### src/rtl/data_synchronizer_pkg.sv
// Shared defaults for the multi-cycle-path bus synchronizer.
// Keeping them here lets the top and any wrapper agree on sizing.
package data_synchronizer_pkg;

  localparam int DEFAULT_STAGE_COUNT = 2;
  localparam int DEFAULT_BUS_WIDTH   = 4;

endpackage

### src/rtl/data_synchronizer_bit_synchronizer.sv
// Multi-flop level synchronizer for a single asynchronous control bit.
// chain[0] is the only flop sampling the asynchronous input.
module bit_synchronizer #(
  parameter int STAGE_COUNT = 2
) (
  input  logic clk,
  input  logic reset,
  input  logic async_in,
  output logic sync_out
);

  logic [STAGE_COUNT-1:0] chain;

  always_ff @(posedge clk) begin
    if (!reset) begin
      chain <= '0;
    end else begin
      chain <= {chain[STAGE_COUNT-2:0], async_in};
    end
  end

  assign sync_out = chain[STAGE_COUNT-1];

endmodule

### src/rtl/data_synchronizer.sv
// MCP bus synchronizer: only the valid qualifier is synchronized; its rising
// edge triggers a one-shot capture of the (quasi-static) source bus.
module data_synchronizer
  import data_synchronizer_pkg::*;
#(
  parameter int STAGE_COUNT = DEFAULT_STAGE_COUNT,
  parameter int BUS_WIDTH   = DEFAULT_BUS_WIDTH
) (
  input  logic                 clk,
  input  logic                 reset,
  input  logic                 asynchronous_data_valid,
  input  logic [BUS_WIDTH-1:0] asynchronous_data,
  output logic                 Q_pulse_generator,
  output logic [BUS_WIDTH-1:0] synchronous_data,
  output logic                 synchronous_data_valid
);

  logic sync_out;
  logic enable_pulse;

  bit_synchronizer #(
    .STAGE_COUNT(STAGE_COUNT)
  ) u_valid_sync (
    .clk     (clk),
    .reset   (reset),
    .async_in(asynchronous_data_valid),
    .sync_out(sync_out)
  );

  assign enable_pulse = sync_out & ~Q_pulse_generator;

  // The bus is only ever sampled under enable_pulse, when the source
  // guarantees it has been stable for the whole synchronizer latency.
  always_ff @(posedge clk) begin
    if (!reset) begin
      Q_pulse_generator      <= 1'b0;
      synchronous_data       <= '0;
      synchronous_data_valid <= 1'b0;
    end else begin
      Q_pulse_generator      <= sync_out;
      synchronous_data_valid <= enable_pulse;
      if (enable_pulse) begin
        synchronous_data <= asynchronous_data;
      end
    end
  end

endmodule

### config.mk
export PLATFORM = asap7
export DESIGN_NAME = data_synchronizer
export DESIGN_NICKNAME = d
export VERILOG_FILES = /design/src/rtl/data_synchronizer_pkg.sv /design/src/rtl/data_synchronizer_bit_synchronizer.sv /design/src/rtl/data_synchronizer.sv
export SDC_FILE = /design/constraint.sdc
export NUM_CORES = 1
export LEC_CHECK = 0
export ABC_AREA = 0
export BUFFER_PORTS_ARGS = -buffer_cell BUFx2_ASAP7_75t_R
export CORE_AREA = 2 2 6.1 6.3
export CORNER = BC
export DETAILED_ROUTE_END_ITERATION = 10
export DIE_AREA = 0 0 8.1 8.3
export PLACE_DENSITY = 0.46
export SLEW_MARGIN = 20
export SYNTH_ARGS = -nofsm -noshare
export SYNTH_HDL_FRONTEND = slang
export SYNTH_SLANG_ARGS = --single-unit
### constraint.sdc
# times in ps, capacitances in fF
create_clock -name clk -period 110 [get_ports clk]
set_clock_uncertainty 5 [all_clocks]
set_input_delay 16.5 -clock clk [delete_from_list [all_inputs] [get_ports clk]]
set_output_delay 16.5 -clock clk [all_outputs]
set_load 1 [all_outputs]
Word-level counts from Yosys, hierarchy flattened
Index checks and enable logic that the tools add are counted.
{ "word_totals": {"register_bits": 8, "word_cells": 6, "output_inout_bits": 6, "in_bits": 7} }
{ "classes": {"bitwise_logic": 2} }
{ "ops": {"columns": ["operator", "n"], "rows": [
  ["$and A1 B1 Y1", 1],
  ["$not A1 Y1", 1]
]} }

Longest topological paths before layout
Gate-level depths: netlist of run 1.
{ "depth": {"word_depth": 2, "depth_mapped": 3, "mapped_depth_nobuf": 3} }

By module
A second synthesis of run 1 with hierarchy kept.
{ "unflattened": {"cells_unflattened": 34, "area_unflattened_um2": 4.680} }
{ "modules_own_cells": {"columns": ["mod", "instances", "area_per_inst_um2", "cells_per_inst"], "rows": [
  ["data_synchronizer", 1, 3.703, 28],
  ["bit_synchronizer", 1, 0.977, 6]
]} }

Worst setup path after synthesis of run 1
Ideal clock, no wire load.
{ "synth_timing": {"kind": "register to register", "from": "register u_valid_sync.chain[1]", "to": "register synchronous_data[0]", "path_slack_ps": -2.6, "arrival_ps": 92.5, "path_buffers": 0, "required_ps": 89.8, "path_stages_with_launch": 4, "setup_time_ps": 15.2, "path_cell_list": "DFFHQNx1 INVx1 AND2x2 OA211x2"} }
{ "synth_between": {"elab_chain_len": 1} }
{ "synth_lines": {"columns": ["element", "line", "rtl"], "rows": [
  ["start, declared", "data_synchronizer_bit_synchronizer.sv:12", "logic [STAGE_COUNT-1:0] chain;"],
  ["start signal, assigned", "data_synchronizer_bit_synchronizer.sv:18", "chain <= {chain[STAGE_COUNT-2:0], async_in};"],
  ["$and A1 B1 Y1", "data_synchronizer.sv:30", "assign enable_pulse = sync_out & ~Q_pulse_generator;"],
  ["end signal, assigned", "data_synchronizer.sv:43", "synchronous_data <= asynchronous_data;"],
  ["end, declared", "data_synchronizer.sv:14", "output logic [BUS_WIDTH-1:0] synchronous_data,"]
]} }
Every way passes these cells.
A chain may end at the register's enable or synchronous reset.

Worst setup path after layout of run 1
{ "layout_timing": {"from": "register Q_pulse_generator", "to": "output port Q_pulse_generator"} }
{ "layout_lines": {"columns": ["element", "line", "rtl"], "rows": [
  ["start, declared", "data_synchronizer.sv:13", "output logic Q_pulse_generator,"],
  ["start signal, assigned", "data_synchronizer.sv:40", "Q_pulse_generator <= sync_out;"]
]} }
No word-level cell between the ends.

==> impl_metrics.csv, run 1 <==
group,metric,value,unit
status,status,"complete, but fails checks",
status,violations,"setup timing",
setup_path,critPathRequiredTime,89,ps
cts,clkLatencyLatePin,27,ps
floorplan,fp.dieW,8.10,µm
min_path,holdPathStages,2,
setup_path,worst-setup-path-type,"flop to output port",
logic_synthesis,synthAdderAreaFrac,0,
power_and_ir_drop,power.density,33700,nW/µm²
layout,drive_above_1_share,0.583,
logic_synthesis,synth_area_per_cell,0.137,µm²
timing,finalCritPeriodShare,1.07,
placed_design,gp_congestion,0.473,
timing,tightest_slew,30.4,ps
cts,h-tree-depth,1,
logic_synthesis,synthDistinctLibCells,7,
timing,rsz0062_at_grt,"true",
routing,wl_per_cell,1.12,µm
cts,tritoncts,"done",
setup_path,worstPathCellList,"INVx4 > BUFx6f",
logic_synthesis,synth_warnings,1,
logic_synthesis,synth-xor-area-share,0,
routing,wl_m4,11,µm
global_routing,grt_pass1_vias,329,
timing,hold_viol,0,
cts,cts_root_buf,"BUFx2",
routing,wl,87,µm
timing,tns,-7.77,ps
timing,setup_viol,1,
timing,slew_violations,0,
setup_path,start_kind,"flop",
setup_path,critical_path.slowest_cell,"DFFHQNx1",
setup_path,critical_path.startpoint,"Q_pulse_generator",
routing,drt-pass1-iter-count,2,
setup_path,crit_path_end_kind,"output port",
floorplan,core,16.2,µm²
layout,finalNetCount,57,
logic_synthesis,synth_cells,29,
floorplan,fp-row-count,15,
global_routing,grt_overflow_total,0,
setup_path,cp_max_fo,5,
global_routing,grt_pass1_wl,138,µm
timing,slew_headroom,0.905,
placed_design,dpl.hpwl,71.2,µm
logic_synthesis,synth_compound_area_frac,0.117,
timing,max_freq,8490,MHz
placed_design,io_buffers,12,
floorplan,die_area,67.2,µm²
setup_path,slowest_delay,46,ps
layout,syn2layout_area_growth,62.7,%
logic_synthesis,yosysSeqAreaShare,0.586,
logic_synthesis,syn_area,3.98,µm²
routing,wl_m3,36,µm
routing,num_vias,314,
routing,avgViaCountPerCell,4.03,
routing,wl_m2,31,µm
floorplan,start_util,0.246,
global_routing,grt_max_degree,9,
cts,cts.path.max_buffers,2,
floorplan,die_h,8.30,µm
power_and_ir_drop,leakage,3.97,nW
setup_path,worst-r2r-cell-count,3,
timing,finalWorstSetupSlack,-7.77,ps
timing,final.min_clock_period,118,ps
cts,clk_pin_slew,11,ps
global_routing,grt_usage,0.0178,
cts,cts_sinks,8,
setup_path,timing.rr.start,"Q_pulse_generator",
placed_design,pre_cts_slack,-4.20,ps
routing,drc,0,
logic_synthesis,synth-simple-area-share,0.198,
logic_synthesis,synth_comb_area_leader,"simple AND/OR/NAND/NOR gates",
logic_synthesis,ys_ff_latch,8,
setup_path,timing.rr.end,"synchronous_data[0]",
min_path,holdPathEnd,"synchronous_data_valid",
logic_synthesis,synth_nets,36,
setup_path,crit_arrival,96,ps
routing,final_antenna_net_count,0,
min_path,hold_class,"input pin to flop",
routing,first_iter_violations,4,
job,cap_violations,0,
power_and_ir_drop,ir_drop,5.05,mV
setup_path,ff2ff_setup_slack,0.2,ps
cts,cts-buffers-inserted,3,
floorplan,boundaryPins,13,
min_path,min_from,"reset",
layout,diodes,0,
metrics by stage:
stage          total power, W  instance area, µm²  hold slack [ps]  instances   util
2_1_floorplan        0.000132                3.98             12.1         29      -
3_3_place_gp         0.000144                5.82             26.5         72  0.359
3_5_place_dp         0.000144                5.82             26.6         72  0.359
4_1_cts              0.000218                6.33             1.77         77  0.391
5_1_grt              0.000226                6.47             1.75         78  0.400
6_report             0.000218                6.47             1.83         78  0.400
final cells by class:
class | count | area (µm²)
well taps | 30 | 0.875
multi-input cells | 13 | 1.31
clock buffers | 3 | 0.219
flip-flops and latches | 8 | 2.33
fillers | 89 | 9.71
inverters | 8 | 0.394
repair buffers | 16 | 1.34
sequential cells by signal, indices dropped and copies added, names as in the netlist:
| name | count |
|---|---|
| synchronous_data_valid | 1 |
| synchronous_data | 4 |
| u_valid_sync.chain | 2 |
| Q_pulse_generator | 1 |
Yosys cell counts (all sizes together):
master,n,area share
INV,8,0.099
OR3,4,0.088
AND3,1,0.022
AND2,4,0.088
DFFHQN,8,0.59
OA211,4,0.12
cells by family (layout without fill, tap and decap cells):
family                 count (synthesis)  in the layout
buffers and inverters                  8             27
DFF                                    8              8
and+or+nand+nor                        9              9
AOI/OAI and AO/OA                      4              4
layer usage:
layer	part of all wire	global-route usage	up-vias
M2	0.36	0.0296	148
M3	0.41	0.0306	27
M5	0.080	0.0131	0
M4	0.13	0.0156	9
M1	-	-	130
M6	0	0	0
M7	0	0	-
how the worst max path moves through the flow:
stage                           to  cells after the start
2_1_floorplan  synchronous_data[0]                      3
3_3_place_gp   synchronous_data[3]                      3
3_5_place_dp   synchronous_data[1]                      3
4_1_cts          Q_pulse_generator                      2
5_1_grt          Q_pulse_generator                      2
6_report         Q_pulse_generator                      2
power breakdown:
group | total [W] | switching, W | internal (W)
Clock | 0.0000732 | 0.0000367 | 0.0000365
Sequential | 0.000118 | 0.00000223 | 0.000116
Combinational | 0.0000273 | 0.00000988 | 0.0000174
repair_timing:
action,4_1_cts,5_1_grt
setup buffers,1,1
gates resized for setup,3,4
endpoints found under the setup margin,1,9
hold endpoints to repair,1,0
hold buffers,1,0
cell usage in the layout (no fill, tap or decap):
cell	Yosys	final
AND2x2	4	3
AND2x4	0	1
AND3x1	1	1
BUFx2	0	11
BUFx3	0	7
BUFx6f	0	1
DFFHQNx1	8	8
INVx1	7	7
INVx4	1	1
OA211x2	4	4
OR3x1	4	4
worst max-delay path, delay by kind of cell (launching register included):
| kind | cells | cell delay [ps] |
|---|---|---|
| buf+inv | 2 | 22 |
| flops | 1 | 46 |
No activity file was read; power rests on OpenSTA's default activity.
==> run 2: changes to the inputs <==
--- a/config.mk
+++ b/config.mk
@@ -11,8 +11,10 @@
 export CORNER = BC
 export DETAILED_ROUTE_END_ITERATION = 10
 export DIE_AREA = 0 0 8.1 8.3
-export PLACE_DENSITY = 0.46
+export PLACE_DENSITY = 0.51
 export SLEW_MARGIN = 20
 export SYNTH_ARGS = -nofsm -noshare
 export SYNTH_HDL_FRONTEND = slang
+export SYNTH_HIERARCHICAL = 1
+export SYNTH_MINIMUM_KEEP_SIZE = 0
 export SYNTH_SLANG_ARGS = --single-unit
==> impl_metrics.csv, run 2 <==
group,metric,value,unit
status,status,"complete, but fails checks",
status,violations,"setup timing",
layout,multi_input_area,1.69,µm²
setup_path,critPathRequiredTime,89,ps
routing,num_vias,324,
floorplan,fp.dieW,8.10,µm
logic_synthesis,post-synth-top-area-cell,"DFFHQNx1",
cts,tritoncts,"done",
layout,final_common_cell,"BUFx2",
logic_synthesis,synth_area_leaders,"DFFHQNx1, AOI21x1, AND3x1",
layout,final_area,7.12,µm²
setup_path,crit_arrival,92,ps
logic_synthesis,yosys_most_used_dff,"DFFHQNx1",
cts,cts-buffers-inserted,3,
global_routing,grt_pass1_vias,311,
cts,h-tree-depth,1,
setup_path,worst-r2r-cell-count,3,
global_routing,grt_overflow_total,0,
setup_path,crit_buf_inv,2,
setup_path,cp_max_fo,2,
cts,clk_pin_slew,11,ps
cts,clkLatencyLatePin,27,ps
timing,whs,4.27,ps
job,cap_violations,0,
logic_synthesis,ys_ff_latch,8,
setup_path,path_delay_family,"flip-flops",
routing,first_iter_violations,19,
timing,hold_viol,0,
routing,drc,0,
min_path,min_from,"reset",
layout,diodes,0,
layout,syn2layout_area_growth,52.0,%
logic_synthesis,synth_cells,34,
global_routing,grt_pass1_wl,149,µm
logic_synthesis,synth_top_cell_area_share,0.498,
timing,final.min_clock_period,113,ps
timing,slew_headroom,0.903,
placed_design,io_buffers,12,
routing,wl_m2,30,µm
cts,cts_sinks,8,
power_and_ir_drop,p_int,0.000168,W
cts,cts.path.max_buffers,2,
layout,drive_above_1_share,0.593,
logic_synthesis,synth_nets,41,
floorplan,die_area,67.2,µm²
setup_path,worstPathCellList,"INVx2 > BUFx3",
logic_synthesis,synth_common_cells,"DFFHQNx1, INVx1, AND3x1, AOI21x1, OA21x2",
timing,tns,-9.70,ps
logic_synthesis,synthArstFlopShare,0,
routing,avgViaCountPerCell,3.86,
routing,wl_m3,32,µm
setup_path,ff2ff_setup_slack,-3,ps
power_and_ir_drop,clockPowerShare,0.334,
logic_synthesis,synthMostInstantiatedCell,"DFFHQNx1",
power_and_ir_drop,leakage,4.74,nW
global_routing,grt_max_degree,11,
setup_path,start_kind,"flop",
min_path,holdPathEnd,"synchronous_data[2]",
timing,slew_violations,0,
logic_synthesis,synthDistinctLibCells,9,
routing,wl_per_cell,1.04,µm
power_and_ir_drop,ir_drop,7.19,mV
timing,setup_viol,5,
timing,finalWorstSetupSlack,-3.27,ps
logic_synthesis,synth_warnings,33,
setup_path,worst-setup-path-type,"flop to output port",
layout,seqCellArea,2.33,µm²
power_and_ir_drop,p_sw,0.0000493,W
layout,largest_register,"synchronous_data",
setup_path,critical_path.slowest_cell,"DFFHQNx1",
placed_design,place_area,6.28,µm²
layout,reg.largest.list,"synchronous_data: 4 flops, u_valid_sync/chain: 2 flops",
min_path,holdPathStages,2,
routing,drt-pass1-iter-count,2,
setup_path,timing.rr.end,"synchronous_data[1]",
timing,max_freq,8830,MHz
logic_synthesis,syn_area,4.68,µm²
power_and_ir_drop,power_frac_comb,0.129,
cts,cts_root_buf,"BUFx2",
placed_design,dpl.hpwl,67.4,µm
floorplan,start_util,0.289,
floorplan,fp-row-count,15,
placed_design,gp_congestion,0.496,
layout,mostFrequentLayoutCells,"BUFx2, BUFx3, DFFHQNx1",
floorplan,boundaryPins,13,
layout,finalNetCount,63,
layout,post-route-util,0.440,
routing,wl_m4,14,µm
routing,routed.top_layer,"M5",
setup_path,crit_path_end_kind,"output port",
timing,finalCritPeriodShare,1.03,
logic_synthesis,yosysSeqAreaShare,0.498,
floorplan,core,16.2,µm²
min_path,hold_class,"input pin to flop",
layout,nFillCells,93,
layout,largest_register_ffs,4,
global_routing,grt_usage,0.0186,
power_and_ir_drop,sw_frac_of_total,0.227,
timing,rsz0062_at_grt,"true",
routing,wl,87,µm
floorplan,die_h,8.30,µm
setup_path,timing.rr.start,"Q_pulse_generator",
setup_path,slowest_delay,44,ps
logic_synthesis,synth_area_per_cell,0.138,µm²
routing,final_antenna_net_count,0,
timing,tightest_slew,31.0,ps
power_and_ir_drop,power.density,30500,nW/µm²
power_and_ir_drop,seqPwrFrac,0.537,
-- run 2: changes by cell type in the layout (fill, tap and decap cells not counted), sizes merged --
cell	previous run	this run
AND2	4	3
AND3	1	5
AOI21	0	4
BUF	19	22
OA21	0	4
OA211	4	0
OR3	4	0
-- run 2: worst reg2reg max path, stage delays in order (launching register included) --
cell	delay, ps
DFFHQNx1	45
BUFx6f	20
AND3x1	20
OA21x2	16
-- run 2: worst max-delay path by stage --
stage / from / end / slack (ps) / depth (start not counted)
after floorplan: u_valid_sync/chain[1] / synchronous_data[1] / 1 / 4
after CTS: Q_pulse_generator / Q_pulse_generator / -9 / 3
after detailed placement: u_valid_sync/chain[1] / synchronous_data[1] / -8 / 3
after global routing: Q_pulse_generator / Q_pulse_generator / -7 / 2
after global placement: u_valid_sync/chain[1] / synchronous_data[1] / -9 / 3
final: Q_pulse_generator / Q_pulse_generator / -3 / 2
-- run 2: layer usage --
metal	vias to the layer above	track usage
M1	145	-
M2	149	0.0317
M3	20	0.0279
M4	10	0.0240
M5	0	0.0106
M6	0	0
M7	-	0
-- run 2: cell type report --
type | count | area share
flip-flops and latches | 8 | 0.328
multi-input cells | 16 | 0.238
repair buffers | 19 | 0.225
well taps | 30 | 0.123
inverters | 8 | 0.0553
clock buffers | 3 | 0.0307
-- run 2: per-stage QoR --
stage	instances	setup slack (ps)	total power, W
after floorplan	34	1.32	0.000134
after global placement	75	-9.41	0.000143
after detailed placement	75	-8.38	0.000143
after CTS	85	-8.63	0.000219
after global routing	84	-7.25	0.000224
final	84	-3.27	0.000217
-- run 2: what timing repair did --
item / in CTS / in global routing
pin swaps: 0 / 0
resized for setup: 4 / 5
hold buffers: 1 / 0
endpoints found under the hold margin: 1 / 0
setup buffers: 6 / 0
endpoints found under the setup margin: 9 / 10
-- run 2: kinds of logic after synthesis --
group | Yosys count | share of synthesized area
buffers and inverters | 10 | 0.140
flip-flops | 8 | 0.498
AND/OR/NAND/NOR | 8 | 0.174
AO/OA/AOI/OAI | 8 | 0.187
-- run 2: power groups by stage --
stage / logic (W) / registers [W] / clock network (W)
finish: 0.0000279 / 0.000116 / 0.0000726
global route: 0.0000293 / 0.000117 / 0.0000784
CTS: 0.0000289 / 0.000116 / 0.0000738
detailed placement: 0.0000231 / 0.000120 / 0
global placement: 0.0000231 / 0.000120 / 0
floorplan: 0.0000144 / 0.000120 / 0
